<file path="src/rtl/por_reset_sequencer.sv">
// por_reset_sequencer
//   Digital power-on-reset sequencer behind the analog POR cells. Each raw
//   POR_N input is synchronised, the results are ANDed into por_ok, and
//   por_ok must stay high for FILTER_CYCLES before the domain resets are
//   released one by one, STAGE_DELAY cycles apart. A POR drop or a software
//   request re-asserts every domain reset at once.
//
//   Parameters: NUM_POR (>=1), NUM_DOMAINS (>=1), SYNC_STAGES (>=2),
//               FILTER_CYCLES (>=1), STAGE_DELAY (>=1).
//
//   Ports:
//     CLK_I          in   free-running clock
//     RST_I          in   asynchronous active-high reset
//     POR_N_I        in   [NUM_POR]     raw asynchronous POR, active-low
//     SW_RST_REQ_I   in   single-cycle synchronous software reset request
//     RST_N_O        out  [NUM_DOMAINS] domain resets, bit k released k-th
//     READY_O        out  high once every domain is released
//     STATE_O        out  [2] ASSERT=0, FILTER=1, RELEASE=2, RUN=3
//     BROWNOUT_O     out  one-cycle pulse on POR loss in RELEASE/RUN
//     BROWNOUT_CNT_O out  [8] saturating brown-out count (optional)
//
//   Build option: define POR_SEQ_BROWNOUT_CNT_EN to add BROWNOUT_CNT_O.
//   All outputs are registered.

// Per-input synchroniser; resets to 0 so por_ok starts low.
module por_sync #(
    parameter int SYNC_STAGES = 2
) (
    input  logic clk,
    input  logic rst,
    input  logic d,
    output logic q
);
    logic [SYNC_STAGES-1:0] ff;

    always_ff @(posedge clk or posedge rst) begin
        if (rst) ff <= '0;
        else     ff <= {ff[SYNC_STAGES-2:0], d};
    end

    assign q = ff[SYNC_STAGES-1];
endmodule

module por_reset_sequencer #(
    parameter int NUM_POR       = 2,
    parameter int NUM_DOMAINS   = 4,
    parameter int SYNC_STAGES   = 2,
    parameter int FILTER_CYCLES = 16,
    parameter int STAGE_DELAY   = 8
) (
    input  logic                   CLK_I,
    input  logic                   RST_I,
    input  logic [NUM_POR-1:0]     POR_N_I,
    input  logic                   SW_RST_REQ_I,
    output logic [NUM_DOMAINS-1:0] RST_N_O,
    output logic                   READY_O,
    output logic [1:0]             STATE_O,
    output logic                   BROWNOUT_O
`ifdef POR_SEQ_BROWNOUT_CNT_EN
    ,
    output logic [7:0]             BROWNOUT_CNT_O
`endif
);
    localparam logic [1:0] ST_ASSERT  = 2'd0;
    localparam logic [1:0] ST_FILTER  = 2'd1;
    localparam logic [1:0] ST_RELEASE = 2'd2;
    localparam logic [1:0] ST_RUN     = 2'd3;

    // One counter serves both the filter window and the stagger delay.
    localparam int CNT_MAX = (FILTER_CYCLES > STAGE_DELAY) ? FILTER_CYCLES : STAGE_DELAY;
    localparam int CNT_W   = $clog2(CNT_MAX + 1);
    localparam logic [CNT_W-1:0] FILT_LAST  = CNT_W'(FILTER_CYCLES - 1);
    localparam logic [CNT_W-1:0] STAGE_LAST = CNT_W'(STAGE_DELAY - 1);
    localparam logic [NUM_DOMAINS-1:0] DOM_ONE = NUM_DOMAINS'(1);

    logic [NUM_POR-1:0]     por_sync_q;
    logic                   por_ok;
    logic [1:0]             state_q;
    logic [CNT_W-1:0]       cnt_q;
    logic [NUM_DOMAINS-1:0] rst_n_q;
    logic [NUM_DOMAINS-1:0] rst_n_nxt;
    logic                   ready_q;
    logic                   brownout_q;
    logic                   in_seq;
    logic                   brownout_set;

    for (genvar g = 0; g < NUM_POR; g++) begin : g_sync
        por_sync #(.SYNC_STAGES(SYNC_STAGES)) u_sync (
            .clk (CLK_I),
            .rst (RST_I),
            .d   (POR_N_I[g]),
            .q   (por_sync_q[g])
        );
    end

    assign por_ok       = &por_sync_q;
    assign in_seq       = (state_q == ST_RELEASE) || (state_q == ST_RUN);
    // POR loss wins over a simultaneous software request, so the pulse
    // depends only on por_ok and the current state.
    assign brownout_set = !por_ok && in_seq;
    // Releases fill in from bit 0 upward, so bits can never release out of order.
    assign rst_n_nxt    = (rst_n_q << 1) | DOM_ONE;

    always_ff @(posedge CLK_I or posedge RST_I) begin
        if (RST_I) begin
            state_q    <= ST_ASSERT;
            cnt_q      <= '0;
            rst_n_q    <= '0;
            ready_q    <= 1'b0;
            brownout_q <= 1'b0;
        end else begin
            brownout_q <= brownout_set;
            if (!por_ok || (SW_RST_REQ_I && in_seq)) begin
                // Re-assertion is always all domains together.
                state_q <= ST_ASSERT;
                cnt_q   <= '0;
                rst_n_q <= '0;
                ready_q <= 1'b0;
            end else begin
                case (state_q)
                    ST_ASSERT: begin
                        // Software requests are ignored here.
                        state_q <= ST_FILTER;
                        cnt_q   <= '0;
                    end
                    ST_FILTER: begin
                        if (SW_RST_REQ_I) begin
                            cnt_q <= '0;
                        end else if (cnt_q == FILT_LAST) begin
                            cnt_q   <= '0;
                            rst_n_q <= DOM_ONE;
                            if (NUM_DOMAINS == 1) begin
                                state_q <= ST_RUN;
                                ready_q <= 1'b1;
                            end else begin
                                state_q <= ST_RELEASE;
                            end
                        end else begin
                            cnt_q <= cnt_q + 1'b1;
                        end
                    end
                    ST_RELEASE: begin
                        if (cnt_q == STAGE_LAST) begin
                            cnt_q   <= '0;
                            rst_n_q <= rst_n_nxt;
                            if (&rst_n_nxt) begin
                                state_q <= ST_RUN;
                                ready_q <= 1'b1;
                            end
                        end else begin
                            cnt_q <= cnt_q + 1'b1;
                        end
                    end
                    default: begin
                        // RUN: hold everything released.
                    end
                endcase
            end
        end
    end

    assign RST_N_O    = rst_n_q;
    assign READY_O    = ready_q;
    assign STATE_O    = state_q;
    assign BROWNOUT_O = brownout_q;

`ifdef POR_SEQ_BROWNOUT_CNT_EN
    logic [7:0] bcnt_q;

    // Counts on the same edge that raises BROWNOUT_O; only RST_I clears it.
    always_ff @(posedge CLK_I or posedge RST_I) begin
        if (RST_I)                               bcnt_q <= '0;
        else if (brownout_set && bcnt_q != 8'hFF) bcnt_q <= bcnt_q + 8'd1;
    end

    assign BROWNOUT_CNT_O = bcnt_q;
`endif
endmodule

</file>
<file path="config.mk">
export PLATFORM = ihp-sg13g2
export DESIGN_NAME = por_reset_sequencer
export DESIGN_NICKNAME = d
export VERILOG_FILES = /design/src/rtl/por_reset_sequencer.sv
export SDC_FILE = /design/constraint.sdc
export NUM_CORES = 1
export LEC_CHECK = 0
export ABC_AREA = 1
export BUFFER_PORTS_ARGS = -buffer_cell sg13g2_buf_1
export CAP_MARGIN = 25
export CORE_AREA = 24 24 87 90
export DETAILED_ROUTE_END_ITERATION = 12
export DIE_AREA = 0 0 111 114
export GPL_TIMING_DRIVEN = 0
export PLACE_DENSITY = 0.63
export SLEW_MARGIN = 10
export SYNTH_ARGS = -nofsm -noshare
export SYNTH_HDL_FRONTEND = slang
export SYNTH_SLANG_ARGS = --single-unit
</file>
<file path="constraint.sdc">
create_clock -name CLK_I -period 0.8 [get_ports CLK_I]
set_input_delay 0.08 -clock CLK_I [delete_from_list [all_inputs] [get_ports CLK_I]]
set_output_delay 0.08 -clock CLK_I [all_outputs]
set_load 0.02 [all_outputs]
</file>
<file path="ihp-sg13g2_excerpts/config.mk">
# Some lines of ihp-sg13g2/config.mk
# The design's config.mk overrides what is set with ?=.
export DONT_USE_CELLS += \
sg13g2_lgcp_1 \
sg13g2_sighold \
sg13g2_slgcp_1 \
sg13g2_dfrbp_2
export MIN_ROUTING_LAYER    ?= Metal2
export MAX_ROUTING_LAYER    ?= Metal5
</file>
<file path="ihp-sg13g2_excerpts/tech.lef">
# Some lines of ihp-sg13g2/lef/sg13g2_tech.lef
LAYER Metal2
  TYPE ROUTING ;
  DIRECTION VERTICAL ;
  PITCH 0.48 ;
  WIDTH 0.20 ;
END Metal2
LAYER Metal3
  TYPE ROUTING ;
  DIRECTION HORIZONTAL ;
  PITCH 0.42 ;
  WIDTH 0.20 ;
END Metal3
LAYER Metal4
  TYPE ROUTING ;
  DIRECTION VERTICAL ;
  PITCH 0.48 ;
  WIDTH 0.20 ;
END Metal4
LAYER Metal5
  TYPE ROUTING ;
  DIRECTION HORIZONTAL ;
  PITCH 0.42 ;
  WIDTH 0.20 ;
END Metal5
# Some lines of ihp-sg13g2/lef/sg13g2_stdcell.lef
SITE CoreSite
  CLASS CORE ;
  SIZE 0.48 BY 3.78 ;
END CoreSite
</file>
<file path="ihp-sg13g2_excerpts/setRC.tcl">
# Some lines of ihp-sg13g2/setRC.tcl
# kohm/um and pF/um, for estimates until the routed wires are extracted.
set_layer_rc -layer Metal2 -resistance 2.53519E-03 -capacitance 1.69121E-04
set_layer_rc -layer Metal3 -resistance 1.54329E-03 -capacitance 1.82832E-04
set_layer_rc -layer Metal4 -resistance 6.31424E-04 -capacitance 1.66454E-04
set_layer_rc -layer Metal5 -resistance 6.84051E-04 -capacitance 8.57431E-05
set_wire_rc -signal -resistance 2.07259E-03 -capacitance 1.73072E-04
set_wire_rc -clock -resistance 2.48603E-03 -capacitance 1.44812E-04
</file>
<file path="ihp-sg13g2_excerpts/cells.lib">
/* An excerpt, not the whole library; the values are those that the flow read. Cells: for some kinds
   of gate, the type with the most instances after synthesis (run 1). It also covers part of the
   worst setup path after layout (run 1). Delay tables are given for some arcs of that path, cut to
   the rows and columns near its slews and loads. The other tables are samples, cut to their first
   index points. Other cells, attributes and tables are omitted. */
/* ihp-sg13g2/lib/sg13g2_stdcell_typ_1p20V_25C.lib */
library (sg13g2_stdcell_typ_1p20V_25C) {
  delay_model : table_lookup;
  capacitive_load_unit (1,pf);
  leakage_power_unit : "1pW";
  time_unit : "1ns";
  voltage_unit : "1V";
  input_threshold_pct_fall : 50;
  input_threshold_pct_rise : 50;
  nom_temperature : 25;
  nom_voltage : 1.2;
  output_threshold_pct_fall : 50;
  output_threshold_pct_rise : 50;
  slew_lower_threshold_pct_fall : 20;
  slew_lower_threshold_pct_rise : 20;
  slew_upper_threshold_pct_fall : 80;
  slew_upper_threshold_pct_rise : 80;
  operating_conditions (sg13g2_stdcell_typ_1p20V_25C) {
    process : 1;
    temperature : 25;
    voltage : 1.2;
  }
  lu_table_template (TIMING_DELAY_7x7ds1) {
    variable_1 : input_net_transition;
    variable_2 : total_output_net_capacitance;
  }
  power_lut_template (passive_POWER_7x1ds1) {
    variable_1 : input_transition_time;
  }
  cell (sg13g2_a21oi_2) {
    area : 14.5152;
    pin (Y) {
      direction : "output";
      function : "!((A1*A2)+B1)";
      timing () {
        related_pin : "A2";
        timing_sense : negative_unate;
        timing_type : combinational;
        cell_rise (TIMING_DELAY_7x7ds1) {
          index_1 ("0.0966, 0.174");
          index_2 ("0.001, 0.0468, 0.078");
          values ( \
            "0.0785486, 0.218856, 0.309313", \
            "0.0945351, 0.246691, 0.338073" \
          );
        }
      }
    }
    pin (A1) {
      direction : "input";
      capacitance : 0.00581304;
      rise_capacitance : 0.00575811;
      fall_capacitance : 0.00586796;
    }
    pin (A2) {
      direction : "input";
      capacitance : 0.00608028;
      rise_capacitance : 0.00617136;
      fall_capacitance : 0.0059892;
    }
    pin (B1) {
      direction : "input";
      capacitance : 0.00564011;
      rise_capacitance : 0.00578165;
      fall_capacitance : 0.00549856;
    }
  }
  cell (sg13g2_buf_1) {
    area : 7.2576;
    pin (X) {
      direction : "output";
      function : "A";
      timing () {
        related_pin : "A";
        timing_sense : positive_unate;
        timing_type : combinational;
        cell_rise (TIMING_DELAY_7x7ds1) {
          index_1 ("0.0966, 0.174, 0.3294");
          index_2 ("0.001, 0.0234");
          values ( \
            "0.0829743, 0.149228", \
            "0.103788, 0.170779", \
            "0.132908, 0.202704" \
          );
        }
      }
    }
    pin (A) {
      direction : "input";
      capacitance : 0.00226339;
      rise_capacitance : 0.00229273;
      fall_capacitance : 0.00223405;
    }
  }
  cell (sg13g2_dfrbpq_1) {
    area : 48.9888;
    cell_leakage_power : 510.516;
    pin (Q) {
      direction : "output";
      function : "IQ";
      timing () {
        related_pin : "CLK";
        timing_sense : non_unate;
        timing_type : rising_edge;
        cell_rise (TIMING_DELAY_7x7ds1) {
          index_1 ("0.0186, 0.0966, 0.174");
          index_2 ("0.001, 0.0234, 0.039");
          values ( \
            "0.156312, 0.221556, 0.264872", \
            "0.193883, 0.259702, 0.303134", \
            "0.219552, 0.28525, 0.328671" \
          );
        }
      }
    }
    pin (CLK) {
      direction : "input";
      capacitance : 0.00276968;
      rise_capacitance : 0.00296935;
      fall_capacitance : 0.00253673;
      internal_power () {
        rise_power (passive_POWER_7x1ds1) {
          index_1 ("0.0186, 0.0966");
          values ( \
            "0.0110468, 0.0106605" \
          );
        }
      }
    }
    pin (D) {
      direction : "input";
      capacitance : 0.00141962;
      rise_capacitance : 0.00140953;
      fall_capacitance : 0.00142972;
    }
    pin (RESET_B) {
      direction : "input";
      capacitance : 0.00508666;
      rise_capacitance : 0.00509659;
      fall_capacitance : 0.00507838;
    }
    ff (IQ,IQN) {
      clear : "RESET_B'";
      clocked_on : "CLK";
      next_state : "D";
    }
  }
  cell (sg13g2_inv_1) {
    area : 5.4432;
    cell_leakage_power : 63.0032;
    pin (Y) {
      direction : "output";
      function : "!(A)";
    }
    pin (A) {
      direction : "input";
      capacitance : 0.00286745;
      rise_capacitance : 0.0029192;
      fall_capacitance : 0.00281571;
    }
  }
  cell (sg13g2_inv_2) {
    area : 7.2576;
    pin (Y) {
      direction : "output";
      function : "!(A)";
      timing () {
        related_pin : "A";
        timing_sense : negative_unate;
        timing_type : combinational;
        cell_fall (TIMING_DELAY_7x7ds1) {
          index_1 ("0.0186, 0.0966");
          index_2 ("0.001, 0.0468");
          values ( \
            "0.0173028, 0.0716669", \
            "0.0342181, 0.117249" \
          );
        }
      }
    }
    pin (A) {
      direction : "input";
      capacitance : 0.00567488;
      rise_capacitance : 0.0057764;
      fall_capacitance : 0.00557335;
    }
  }
  cell (sg13g2_nand2_1) {
    area : 7.2576;
    cell_leakage_power : 81.2456;
    pin (Y) {
      direction : "output";
      function : "!(A*B)";
      timing () {
        related_pin : "A";
        timing_sense : negative_unate;
        timing_type : combinational;
        cell_rise (TIMING_DELAY_7x7ds1) {
          index_1 ("0.0186, 0.0966");
          index_2 ("0.001, 0.0234");
          values ( \
            "0.022718, 0.0868603", \
            "0.0437056, 0.129513" \
          );
        }
      }
    }
    pin (A) {
      direction : "input";
      capacitance : 0.00288593;
      rise_capacitance : 0.00292764;
      fall_capacitance : 0.00284422;
    }
    pin (B) {
      direction : "input";
      capacitance : 0.00297812;
      rise_capacitance : 0.00309603;
      fall_capacitance : 0.0028602;
    }
  }
  cell (sg13g2_nor2_1) {
    area : 7.2576;
    cell_leakage_power : 82.9235;
    pin (Y) {
      direction : "output";
      function : "!(A+B)";
    }
    pin (A) {
      direction : "input";
      capacitance : 0.00304068;
      rise_capacitance : 0.00301218;
      fall_capacitance : 0.00306918;
    }
    pin (B) {
      direction : "input";
      capacitance : 0.00291906;
      rise_capacitance : 0.00299277;
      fall_capacitance : 0.00284534;
    }
  }
}
</file>
After elaboration in Yosys (flattened, before gate mapping)
Cells that the tools add are included.
{"block": "totals", "ff_bits": 17, "latch_bits": 0, "mem_bits_rw": 0, "romBits": 0, "in_bits": 5, "elab_cells": 53, "n_memories": 0}
{"block": "classes", "add_sub_neg": 1, "multipliers": 0, "div": 0, "magnitude_cmp": 0, "eq_ne": 9, "shift": 0, "mux": 20, "bitwise": 0, "n_reduce_logical": 16}
{"cell": "two-way mux 5 bit", "count": 4}
{"cell": "two-way mux 4 bit", "count": 4}
{"cell": "case mux 5 bit (3 select lines)", "count": 1}
{"cell": "two-way mux 2 bit", "count": 5}
{"cell": "case mux 4 bit (2 select lines)", "count": 1}
{"cell": "inequality test 3 x 1 -> 1 bit, second input constant", "count": 2}
{"cell": "inequality test 3 bit, second input constant", "count": 2}
{"cell": "case mux 2 bit (3 select lines)", "count": 1}
{"cell": "AND reduction 3 bit", "count": 2}
{"cell": "nonzero test 2 bit", "count": 3}
{"cell": "adder 5 x 1 -> 5 bit, second input constant", "count": 1}
{"cell": "== test 5 x 3 -> 1 bit, second input constant", "count": 1}
{"cell": "== test 5 x 4 -> 1 bit, second input constant", "count": 1}
{"cell": "AND reduction 5 bit", "count": 1}
{"cell": "== test 2 bit, second input constant", "count": 2}
{"cell": "two-way mux 1 bit", "count": 4}
{"cell": "AND reduction 4 bit", "count": 1}
{"cell": "nonzero test 4 bit", "count": 1}
{"cell": "nonzero test 3 bit", "count": 1}
{"cell": "== test 2 x 1 -> 1 bit, second input constant", "count": 1}
{"cell": "logical AND 1 bit", "count": 2}
{"cell": "logical NOT 2 bit", "count": 1}
{"cell": "logical OR 1 bit", "count": 2}
{"cell": "AND reduction 2 bit", "count": 1}
{"cell": "logical NOT 1 bit", "count": 1}

Depth between registers and ports, before layout
Gate-level depths: netlist (run 1).
{"block": "logic_depth", "word_depth": 6, "ltp_mapped": 8}

Hierarchy
From an unflattened synthesis (run 1), not the netlist that was laid out.
{"block": "unflattened", "cells_unflattened": 89, "area_unflattened_um2": 1429.7}
{"mod": "por_reset_sequencer", "n_inst": 1, "cells_per_inst": 83, "area_each_um2": 1219.3}
{"mod": "por_sync", "n_inst": 2, "cells_per_inst": 3, "area_each_um2": 105.2}

Least setup slack after synthesis (run 1)
No wires, ideal clock.
{"block": "synth_timing", "path_kind": "flip-flop to flip-flop", "start": "register state_q[1] (netlist: STATE_O[1])", "end": "register rst_n_q[1] (netlist: RST_N_O[1])", "arrival_ns": 0.772, "required_ns": 0.672, "setup_slack_ns": -0.099, "stages_incl_launch_ff": 7, "n_path_buf": 0, "period_less_slack_ns": 0.899, "path_cell_list": "dfrbpq_1 inv_1 o21ai_1 nor2b_1 nand2_1 nand2_2 o21ai_1"}
{"block": "synth_between", "elab_chain_len": 6, "word_cells_on_any_way": 13}
{"element": "start: declaration", "line": "78", "text": "logic [1:0] state_q;"}
{"element": "start signal: assignment", "line": "106", "text": "state_q <= ST_ASSERT;"}
{"element": "start signal: assignment", "line": "115", "text": "state_q <= ST_ASSERT;"}
{"element": "start signal: assignment", "line": "123", "text": "state_q <= ST_FILTER;"}
{"element": "== test 2 bit (on tied branches)", "line": "97, 120"}
{"element": "logical OR 1 bit", "line": "97", "text": "assign in_seq = (state_q == ST_RELEASE) || (state_q == ST_RUN);"}
{"element": "logical AND 1 bit", "line": "113", "text": "if (!por_ok || (SW_RST_REQ_I && in_seq)) begin"}
{"element": "logical OR 1 bit", "line": "113"}
{"element": "inequality test 3 bit (no source line), or another cell as far along"}
{"element": "AND reduction 4 bit (no source line)"}
{"element": "end signal: assignment", "line": "145", "text": "rst_n_q <= rst_n_nxt;"}
{"element": "end: declaration", "line": "80", "text": "logic [NUM_DOMAINS-1:0] rst_n_q;"}
Parallel ways exist; a longest one is shown, timed or not.
A chain may end at the register's enable or synchronous reset.

Final worst setup path (run 1)
{"block": "layout_timing", "start": "register cnt_q[2]", "end": "register state_q[0] (netlist: STATE_O[0])"}
{"block": "layout_between", "elab_chain_len": 3, "word_cells_on_any_way": 5}
{"element": "start: declaration", "line": "79", "text": "logic [CNT_W-1:0] cnt_q;"}
{"element": "start signal: assignment", "line": "139", "text": "cnt_q <= cnt_q + 1'b1;"}
{"element": "start signal: assignment", "line": "151", "text": "cnt_q <= cnt_q + 1'b1;"}
{"element": "== test 5 x 4 -> 1 bit / == test 5 x 3 -> 1 bit (equally long branches)", "line": "129, 143"}
{"element": "inequality test 3 bit (no source line) / inequality test 3 x 1 -> 1 bit (equally long branches)"}
{"element": "AND reduction 5 bit (no source line) (*)"}
{"element": "end signal: assignment", "line": "123"}
{"element": "end signal: assignment", "line": "133", "text": "state_q <= ST_RUN;"}
{"element": "end signal: assignment", "line": "136", "text": "state_q <= ST_RELEASE;"}
Every way passes the cells marked *; elsewhere a longest branch is shown, timed or not.

Cells and area after synthesis (run 1), for the excerpt's cell types
{"lib_cell": "dfrbpq_1", "count": 17, "total_area_um2": 832.8}
{"lib_cell": "inv_1", "count": 15, "total_area_um2": 81.6}
{"lib_cell": "nand2_1", "count": 12, "total_area_um2": 87.1}
{"lib_cell": "nor2_1", "count": 10, "total_area_um2": 72.6}
{"lib_cell": "inv_2", "count": 1, "total_area_um2": 7.3}
{"lib_cell": "types not in the excerpt (11)", "count": 35, "total_area_um2": 341.1}
{"lib_cell": "all cells", "count": 90, "total_area_um2": 1422.5}

Worst setup path after layout (run 1), arc by arc
With extracted wires. A load is pins plus wire; the timer also models wire resistance, so a delay can differ from the table's value at that load.
{"block": "layout_path_start", "path_kind": "flip-flop to flip-flop", "launch_clock_arrival_ns": 0.1831}
{"lib_cell": "dfrbpq_1", "pins": "CLK to Q", "edges": "rise to rise", "input_wire_delay_ns": 0.0000, "input_slew_ns": 0.0522, "load_pF": 0.0080, "arc_delay_ns": 0.1928, "t_out_ns": 0.3759}
{"lib_cell": "inv_2", "pins": "A to Y", "edges": "rise to fall", "input_wire_delay_ns": 0.0001, "input_slew_ns": 0.0424, "load_pF": 0.0148, "arc_delay_ns": 0.0415, "t_out_ns": 0.4175}
{"lib_cell": "nor3_2", "pins": "A to Y", "edges": "fall to rise", "input_wire_delay_ns": 0.0001, "input_slew_ns": 0.0318, "load_pF": 0.0165, "arc_delay_ns": 0.1433, "t_out_ns": 0.5609}
{"lib_cell": "buf_1", "pins": "A to X", "edges": "rise to rise", "input_wire_delay_ns": 0.0002, "input_slew_ns": 0.1352, "load_pF": 0.0074, "arc_delay_ns": 0.1123, "t_out_ns": 0.6733}
{"lib_cell": "nand3_1", "pins": "A to Y", "edges": "rise to fall", "input_wire_delay_ns": 0.0000, "input_slew_ns": 0.0424, "load_pF": 0.0130, "arc_delay_ns": 0.1264, "t_out_ns": 0.7998}
{"lib_cell": "a21oi_2", "pins": "A2 to Y", "edges": "fall to rise", "input_wire_delay_ns": 0.0002, "input_slew_ns": 0.1283, "load_pF": 0.0098, "arc_delay_ns": 0.1128, "t_out_ns": 0.9128}
{"lib_cell": "nand3_1", "pins": "A to Y", "edges": "rise to fall", "input_wire_delay_ns": 0.0001, "input_slew_ns": 0.0733, "load_pF": 0.0046, "arc_delay_ns": 0.0851, "t_out_ns": 0.9980}
{"lib_cell": "nand2_1", "pins": "A to Y", "edges": "fall to rise", "input_wire_delay_ns": 0.0001, "input_slew_ns": 0.0692, "load_pF": 0.0030, "arc_delay_ns": 0.0434, "t_out_ns": 1.0414}
{"block": "layout_capture", "arrival_ns": 1.0414, "required_ns": 0.8705, "setup_slack_ns": -0.1709}

==> reports/results.ini, run 1 <==
[critical_path]
cp_cell_sequence = inv_2, nor3_2, buf_1, nand3_1, a21oi_2, nand3_1, nand2_1
worst_reg2reg_path_startpoint = cnt_q[2]
most_frequent_cp_cell = sg13g2_nand3_1
critPathArrivalTime_ns = 1.04
critical-path-max-stage-delay_ns = 0.19
critical_path.slowest_cell = sg13g2_dfrbpq_1
reg2reg_end = STATE_O[0]
required_ns = 0.87
crit_path_start_kind = register
crit_path_start = cnt_q[2]
worst_r2r_setup_slack_ns = -0.17
critical_path.max_fanout = 4
timing.critical_path.max_delay_family = simple AND/OR/NAND/NOR gates
element_type_at_the_critical_path_end = register
critical_path_class = register to register
reg2regPathDepth = 7
bufs_and_invs_on_worst_path = 2

[timing]
fanout_violations = 0
final_period_minus_worst_setup_slack_ns = 0.971
finalWorstSetupSlack_ns = -0.171
final.period_utilization = 1.21
fmaxAchievable_ghz = 1.03
report.final.slew_viol_count = 0
relSlewSlack = 0.904
final_hold_viol_count = 0
setup_repair_after_global_routing_missed_its_margin = true
timing.clock.skew_ns = 0.00675
tightestPinTransition_ns = 0.240
setup-violations-final = 12

[die]
dieWidth_um = 111
die_area_um2 = 12700
starting_density_of_the_core = 0.374
tapcell.inserted = 0
placeableCoreArea_um2 = 3800
floorplan.io_pins = 13
placementRows = 16
die_h_um = 114

[synthesis]
synth.ff_latch_count = 17
ys_top_cells_by_count = 17 x sg13g2_dfrbpq_1, 15 x sg13g2_inv_1, 12 x sg13g2_nand2_1, 10 x sg13g2_nor2_1
synth_cells = 90
netlist.top_cell.by_area = sg13g2_dfrbpq_1
synth.net_count = 95
number_of_distinct_library_cells_after_synthesis = 16
synthMostInstantiatedCell = sg13g2_dfrbpq_1
yosysTopAreaCellShare = 0.585
most_area_consuming_cells_after_synthesis = sg13g2_dfrbpq_1 59%, sg13g2_nand2_1 6.1%, sg13g2_inv_1 5.7%
synth_area_um2 = 1420
seq_area_frac_synth = 0.585
synthFlopType = sg13g2_dfrbpq_1
synth_area_per_cell_um2 = 15.8
yosysWarnings = 1

[clock_tree]
cts_tree = built
clock-sinks = 17
clock_tree.htree_level_count = 2
cts.root.buffer_cell = sg13g2_buf_2
cts.clk_slew.worst_paths_ns = 0.06
worst_skew_pair.late_latency_ns = 0.19
max-clock-path-buffers = 2
cts_buffers = 5

[routing]
detailroute.via_count = 801
detailedRoute.firstPassIterationCount = 4
finalWirelength_um = 3080
antenna_left = 0
route.detailed.wl_per_inst_um = 21.5
drtIter0Drc = 63
avgViaCountPerCell = 5.60
route.detailed.drc = 0

[global_routing]
grt_start_max_net_pins = 9
first_pass_grt_wire_length_um = 4590
antenna_found_initial = 0
number_of_global_route_vias_before_repair = 707
grt-ovfl-total = 0
grtUsageTotal = 0.0353

[layout]
fillCellCount = 224
total_area_of_multi_input_combinational_cells_um2 = 586
register_area_um2 = 838
syn2layout_area_growth_pct = 36.2
fin_nets = 147
drive_gt1_frac = 0.294
n_antenna_cell = 0
final_core_utilization = 0.510
final_cell_count_no_fill = 143

[place]
dp_worst_setup_slack_ns = -0.164
buffers_on_ports = 12
place.detailed.hpwl_um = 1720
placer_congestion_estimate = 0.458
numPlacedInstances = 104

[status]
violated_checks = setup timing
run_status = finished with violations

[min_path]
timing.hold.worst.class = input port to asynchronous set/reset pin

[power]
pwr_density_cell_nw_per_um2 = 862
p_leak_nw = 124
ir_drop_v = 0.00448

[job]
cap_violations = 0

cell type report:
cell class	count	area share
multi-input combinational	57	0.302
sequential	17	0.433
clock buffer	5	0.0234
clock inverter	3	0.00843
timing repair buffer	45	0.183
inverter	16	0.0506
logic make-up after synthesis:
family	share of synthesized area
compound gates	0.119
buf+inv	0.0625
flops	0.585
simple gates	0.233
stage by stage:
stage                     setup TNS (ns)  power, W  area [um2]  hold WS (ns)
after floorplan                   -0.264   0.00127        1440         0.112
final                              -1.47   0.00167        1940         0.132
after global routing               -2.41   0.00175        1940         0.119
after CTS                          -1.24   0.00167        1820         0.130
after global placement             -1.27   0.00130        1520         0.164
after detailed placement           -2.41   0.00130        1540         0.164
worst register-to-register path, stage by stage, from the launching register on:
cell	delay (ns)
sg13g2_dfrbpq_1	0.19
sg13g2_inv_2	0.04
sg13g2_nor3_2	0.14
sg13g2_buf_1	0.11
sg13g2_nand3_1	0.13
sg13g2_a21oi_2	0.11
sg13g2_nand3_1	0.09
sg13g2_nand2_1	0.04
registers in the layout, indices dropped and copies added (netlist names):
signal,count
cnt_q,5
STATE_O,2
READY_O,1
RST_N_O,4
g_sync.u_sync.ff,4
BROWNOUT_O,1
power breakdown:
part | internal [W] | switching [W]
registers | 0.00118 | 0.0000123
clock network | 0.000135 | 0.000192
logic | 0.0000592 | 0.0000904
timing repair:
item	in CTS	in global routing
resized for setup	14	11
endpoints found under the setup margin	12	12
endpoints found under the hold margin	2	0
hold buffers	2	0
pin swaps	14	14
setup buffers	24	12
worst max path at each step:
stage	end	slack [ns]	cells past startpoint
2_1_floorplan	RST_N_O[1]	-0.05	6
3_3_place_gp	RST_N_O[1]	-0.17	6
3_5_place_dp	RST_N_O[1]	-0.16	6
4_1_cts	RST_N_O[1]	-0.16	6
5_1_grt	RST_N_O[1]	-0.27	7
6_report	STATE_O[0]	-0.17	7
routing by layer:
layer	vias to the layer above	wire [um]	share of wire	global-route usage
Metal3	33	1010	0.33	0.0435
Metal1	412	-	-	-
Metal2	356	1880	0.61	0.105
Metal4	0	179	0.058	0.00154
Metal5	-	0	0	0
cells in the final DEF (no fill, tap or decap):
cell,instances
sg13g2_a21o_1,1
sg13g2_a21oi_1,1
sg13g2_a21oi_2,7
sg13g2_a22oi_1,1
sg13g2_buf_1,38
sg13g2_buf_2,10
sg13g2_dfrbpq_1,14
sg13g2_dfrbpq_2,3
sg13g2_dlygate4sd3_1,2
sg13g2_inv_1,15
sg13g2_inv_2,3
sg13g2_inv_4,1
sg13g2_nand2_1,8
sg13g2_nand2_2,8
sg13g2_nand3_1,7
sg13g2_nand4_1,1
sg13g2_nor2_1,4
sg13g2_nor2_2,7
sg13g2_nor2b_1,1
sg13g2_nor2b_2,1
sg13g2_nor3_2,2
sg13g2_o21ai_1,8
Power figures use the tool's default switching activity.
==> run 2, diff against run 1 <==
--- a/config.mk
+++ b/config.mk
@@ -13,6 +13,7 @@
 export DIE_AREA = 0 0 111 114
 export GPL_TIMING_DRIVEN = 0
 export PLACE_DENSITY = 0.63
+export SKIP_LAST_GASP = 1
 export SLEW_MARGIN = 10
 export SYNTH_ARGS = -nofsm -noshare
 export SYNTH_HDL_FRONTEND = slang
==> run 2 against run 1 <==
The flow still finishes with violations (setup timing). Non-clock buffer count stayed put. Global-route usage stayed put. Power hardly changed. Worst hold slack hardly changed. Final cell count stayed put. First-iteration DRC count is 7.9% lower. Count of clock-buffer cells in the layout stayed put. Worst setup slack hardly changed. Sequential power hardly changed. Maximum frequency hardly changed. Clock skew hardly changed. Die area stayed put. Critical endpoint unchanged. Largest cell class unchanged.
==> reports/results.ini, run 2 (same netlist as run 1, synthesis figures left out) <==
[status]
run_status = finished with violations
violated_checks = setup timing

[layout]
drive_gt1_frac = 0.287
syn2layout_area_growth_pct = 36.1
n_antenna_cell = 0
layout_commonest_cell = sg13g2_buf_1
fillCellCount = 225
layout_common_cells = 39 x sg13g2_buf_1, 15 x sg13g2_inv_1, 14 x sg13g2_dfrbpq_1, 9 x sg13g2_buf_2
registers.top_by_ff_count = cnt_q
largest_register_ff_count = 5
fin_nets = 147
final_cell_count_no_fill = 143

[die]
starting_density_of_the_core = 0.374
die_area_um2 = 12700
die_h_um = 114
placeableCoreArea_um2 = 3800
dieWidth_um = 111
floorplan.io_pins = 13
tapcell.inserted = 0
placementRows = 16

[global_routing]
number_of_global_route_vias_before_repair = 707
grt_start_max_net_pins = 9
grt-ovfl-total = 0
first_pass_grt_wire_length_um = 4590
grtUsageTotal = 0.0353
antenna_found_initial = 0

[place]
place.detailed.hpwl_um = 1720
buffers_on_ports = 12
numPlacedInstances = 104
dp_worst_setup_slack_ns = -0.164
placer_congestion_estimate = 0.458

[critical_path]
critical_path.max_fanout = 4
crit_path_start_kind = register
reg2regPathDepth = 7
worst_r2r_setup_slack_ns = -0.17
worst_reg2reg_path_startpoint = cnt_q[2]
bufs_and_invs_on_worst_path = 2
critPathArrivalTime_ns = 1.04
cp-endpoint = STATE_O[0]
most_frequent_cp_cell = sg13g2_nand3_1
reg2reg_end = STATE_O[0]
critical_path_class = register to register
total_number_of_cells_along_the_worst_setup_path = 7
crit_path_start = cnt_q[2]
required_ns = 0.87
cp_cell_sequence = inv_2, nor3_2, buf_1, nand3_1, a21oi_2, nand3_1, nand2_1
timing.critical_path.max_delay_family = simple AND/OR/NAND/NOR gates
critical_path.slowest_cell = sg13g2_dfrbpq_1
element_type_at_the_critical_path_end = register
critical-path-max-stage-delay_ns = 0.19

[timing]
finalWorstSetupSlack_ns = -0.170
fanout_violations = 0
report.final.slew_viol_count = 0
setup-violations-final = 12
setup_repair_after_global_routing_missed_its_margin = true
tns_setup_ns = -1.48
fmaxAchievable_ghz = 1.03
final.period_utilization = 1.21
whs_ns = 0.132
final_hold_viol_count = 0
timing.clock.skew_ns = 0.00683
tightestPinTransition_ns = 0.240
relSlewSlack = 0.904
final_period_minus_worst_setup_slack_ns = 0.970

[job]
cap_violations = 0

[clock_tree]
cts.clk_slew.worst_paths_ns = 0.06
cts_tree = built
max-clock-path-buffers = 2
clock_tree.htree_level_count = 2
cts.root.buffer_cell = sg13g2_buf_2
cts_buffers = 5
clock-sinks = 17
worst_skew_pair.late_latency_ns = 0.19

[routing]
avgViaCountPerCell = 5.55
finalWirelength_um = 3070
detailroute.via_count = 793
drtIter0Drc = 58
route.detailed.wl_per_inst_um = 21.5
metal3_routed_length_um = 1010
metal4RoutedLength_um = 179
wl_metal2_um = 1890
route.detailed.drc = 0
antenna_left = 0
detailedRoute.firstPassIterationCount = 4

[min_path]
timing.hold.worst.class = input port to asynchronous set/reset pin

[power]
pwr_density_cell_nw_per_um2 = 863
p_total_w = 0.00167
ir_drop_v = 0.00448
p_leak_nw = 123

-- run 2: how the worst min path moves through the flow --
stage | from | end | slack [ns] | cells past startpoint
floorplan | POR_N_I[0] | g_sync[0].u_sync.ff[0] | 0.11 | 0
global placement | POR_N_I[0] | g_sync[0].u_sync.ff[0] | 0.16 | 1
detailed placement | POR_N_I[1] | g_sync[1].u_sync.ff[0] | 0.16 | 1
CTS | RST_I | cnt_q[4] | 0.13 | 2
global route | RST_I | cnt_q[4] | 0.12 | 2
finish | RST_I | cnt_q[4] | 0.13 | 2
-- run 2: worst register-to-register path, stage by stage (launching register included) --
cell and delay, ns:
sg13g2_dfrbpq_1 0.19, sg13g2_inv_2 0.04, sg13g2_nor3_2 0.14, sg13g2_buf_1 0.11, sg13g2_nand3_1 0.13, sg13g2_a21oi_2 0.11
sg13g2_nand3_1 0.09, sg13g2_nand2_1 0.04
-- run 2: area by class of cell --
class,count,area [um2],share of cell area
multi-input combinational,57,586,0.303
sequential,17,838,0.433
timing repair buffer,45,352,0.182
clock inverter,3,16.3,0.00843
clock buffer,5,45.4,0.0234
inverter,16,98.0,0.0506
-- run 2: metrics by stage --
stage / util / area (um2)
6_report: 0.509 / 1940
5_1_grt: 0.509 / 1940
4_1_cts: 0.479 / 1820
3_5_place_dp: 0.404 / 1540
3_3_place_gp: 0.400 / 1520
2_1_floorplan: - / 1440
-- run 2: timing repair --
| item | 4_1_cts | 5_1_grt |
|---|---|---|
| pin swaps | 14 | 14 |
| endpoints found under the hold margin | 2 | 0 |
| gates resized for setup | 14 | 10 |
| hold buffers | 2 | 0 |
| endpoints found under the setup margin | 12 | 12 |
| setup buffers | 24 | 12 |
| cloned | 0 | 0 |
-- run 2: per-layer routing --
| metal | GRT usage | vias up | share of wire |
|---|---|---|---|
| Metal2 | 0.105 | 350 | 0.61 |
| Metal4 | 0.00154 | 0 | 0.058 |
| Metal3 | 0.0435 | 32 | 0.33 |
| Metal1 | - | 411 | - |
| Metal5 | 0 | - | 0 |
-- run 2: power breakdown --
| group | switching [W] | internal, W | total [W] |
|---|---|---|---|
| registers | 0.0000122 | 0.00118 | 0.00119 |
| clock network | 0.000192 | 0.000135 | 0.000327 |
| logic | 0.0000905 | 0.0000592 | 0.000150 |
==> run 3, diff against run 2 <==
--- a/config.mk
+++ b/config.mk
@@ -12,9 +12,11 @@
 export DETAILED_ROUTE_END_ITERATION = 12
 export DIE_AREA = 0 0 111 114
 export GPL_TIMING_DRIVEN = 0
+export MAX_ROUTING_LAYER = Metal4
 export PLACE_DENSITY = 0.63
 export SKIP_LAST_GASP = 1
 export SLEW_MARGIN = 10
 export SYNTH_ARGS = -nofsm -noshare
 export SYNTH_HDL_FRONTEND = slang
 export SYNTH_SLANG_ARGS = --single-unit
+export TNS_END_PERCENT = 100
==> run 3 against run 2 <==
The run still ends with setup timing unresolved. Combinational power shrank 5%. Final area fell by 3.9%. Non-clock buffer count down 7. Critical endpoint is now RST_N_O[1].
==> reports/results.ini, run 3 (same netlist as run 1, synthesis figures left out) <==
[layout]
largest_register_ff_count = 5
total_area_of_multi_input_combinational_cells_um2 = 562
fillCellCount = 233
final_core_utilization = 0.489
final_cell_count_no_fill = 136
registers.top_by_ff_count = cnt_q
register_area_um2 = 838
fin_nets = 140
layout_commonest_cell = sg13g2_buf_1
area_of_all_placed_cells_without_fillers_um2 = 1860
n_antenna_cell = 0
drive_gt1_frac = 0.257
syn2layout_area_growth_pct = 30.7
layout_common_cells = 33 x sg13g2_buf_1, 15 x sg13g2_inv_1, 14 x sg13g2_dfrbpq_1, 9 x sg13g2_nand2_1

[timing]
setup-violations-final = 12
final_period_minus_worst_setup_slack_ns = 0.968
relSlewSlack = 0.902
report.final.slew_viol_count = 0
setup_repair_after_global_routing_missed_its_margin = true
fanout_violations = 0
timing.clock.skew_ns = 0.00465
final.period_utilization = 1.21
tightestPinTransition_ns = 0.247
fmaxAchievable_ghz = 1.03
finalWorstSetupSlack_ns = -0.168
final_hold_viol_count = 0

[place]
placer_congestion_estimate = 0.560
detailed_place.area_um2 = 1540
place.detailed.hpwl_um = 1720
dp_worst_setup_slack_ns = -0.164
buffers_on_ports = 12
numPlacedInstances = 104

[power]
switchingPower_w = 0.000294
p_int_w = 0.00137
ir_drop_v = 0.00486
p_leak_nw = 127
power.share.switching = 0.176
combinationalPowerShare = 0.085
pwr_density_cell_nw_per_um2 = 896
p_seq_frac = 0.716
clockPowerShare = 0.199

[routing]
avgViaCountPerCell = 5.63
detailroute.via_count = 765
metal4RoutedLength_um = 142
antenna_left = 0
detailedRoute.firstPassIterationCount = 4
drtIter0Drc = 70
metal3_routed_length_um = 956
wl_metal2_um = 1810
route.detailed.wl_per_inst_um = 21.4
route.detailed.drc = 0
finalWirelength_um = 2910

[critical_path]
required_ns = 0.87
reg2reg_end = RST_N_O[1]
cp_cell_sequence = buf_2, nand2_2, inv_1, nand3_1, nand2_2, nand2_2, o21ai_1
worst_r2r_setup_slack_ns = -0.17
critical_path.max_fanout = 6
crit_path_start = STATE_O[1]
element_type_at_the_critical_path_end = register
crit_path_start_kind = register
worst_reg2reg_path_startpoint = STATE_O[1]
critPathArrivalTime_ns = 1.03
most_frequent_cp_cell = sg13g2_nand2_2
critical-path-max-stage-delay_ns = 0.20
critical_path.slowest_cell = sg13g2_dfrbpq_2
reg2regPathDepth = 7
critical_path_class = register to register

[global_routing]
number_of_global_route_vias_before_repair = 710
first_pass_grt_wire_length_um = 4610
grt_start_max_net_pins = 9
grtUsageTotal = 0.0493
antenna_found_initial = 0
grt-ovfl-total = 0

[clock_tree]
cts.clk_slew.worst_paths_ns = 0.06
cts.root.buffer_cell = sg13g2_buf_2
clock_tree.htree_level_count = 2
cts_buffers = 5
clock-sinks = 17
cts_tree = built
max-clock-path-buffers = 2
worst_skew_pair.late_latency_ns = 0.19

[status]
violated_checks = setup timing
run_status = finished with violations

[die]
die_h_um = 114
die_area_um2 = 12700
tapcell.inserted = 0
placeableCoreArea_um2 = 3800
floorplan.io_pins = 13
starting_density_of_the_core = 0.374
dieWidth_um = 111
placementRows = 16

[job]
cap_violations = 0

[min_path]
timing.hold.worst.class = input port to asynchronous set/reset pin

[run 3: power by group through the flow]
| stage | Combinational (W) | Sequential [W] | Clock (W) |
|---|---|---|---|
| after global routing | 0.000155 | 0.00119 | 0.000392 |
| after global placement | 0.0000850 | 0.00121 | 0 |
| final | 0.000142 | 0.00119 | 0.000331 |
| after CTS | 0.000133 | 0.00119 | 0.000346 |
| after detailed placement | 0.0000902 | 0.00121 | 0 |
| after floorplan | 0.0000557 | 0.00122 | 0 |
[run 3: worst max-delay path by stage]
stage / cells past startpoint / end
6_report: 7 / RST_N_O[1]
5_1_grt: 7 / RST_N_O[1]
4_1_cts: 6 / RST_N_O[1]
3_5_place_dp: 6 / RST_N_O[1]
3_3_place_gp: 6 / RST_N_O[1]
2_1_floorplan: 6 / RST_N_O[1]
[run 3: per-layer routing]
metal / global-route usage / part of all wire / vias up
Metal1: - / - / 396
Metal5: - / 0 / -
Metal4: 0.00617 / 0.049 / 0
Metal3: 0.0432 / 0.33 / 29
Metal2: 0.101 / 0.62 / 340
[run 3: worst max-delay path: cells and delay by family, from the launching register on]
family,cells,cell delay (ns)
compound gates,1,0.11
buf+inv,2,0.17
flops,1,0.20
simple gates,4,0.38
[run 3: timing repair]
action                                 in CTS  in global routing
setup endpoints to repair                  12                 12
hold buffers                                2                  0
setup buffers                              24                  5
resized for setup                          14                  4
pin swaps                                  14                 10
endpoints found under the hold margin       2                  0
[run 3: per-stage QoR]
step	total power [W]	hold slack [ns]	setup TNS (ns)
2_1_floorplan	0.00127	0.112	-0.264
6_report	0.00167	0.133	-1.36
3_3_place_gp	0.00130	0.164	-1.27
5_1_grt	0.00174	0.121	-2.33
4_1_cts	0.00167	0.130	-1.24
3_5_place_dp	0.00130	0.164	-2.41
[run 3: area by class of cell]
| class | count | area share |
|---|---|---|
| clock buffer | 5 | 0.0244 |
| sequential | 17 | 0.451 |
| multi-input combinational | 57 | 0.302 |
| timing repair buffer | 38 | 0.161 |
| inverter | 16 | 0.0527 |
| clock inverter | 3 | 0.00878 |
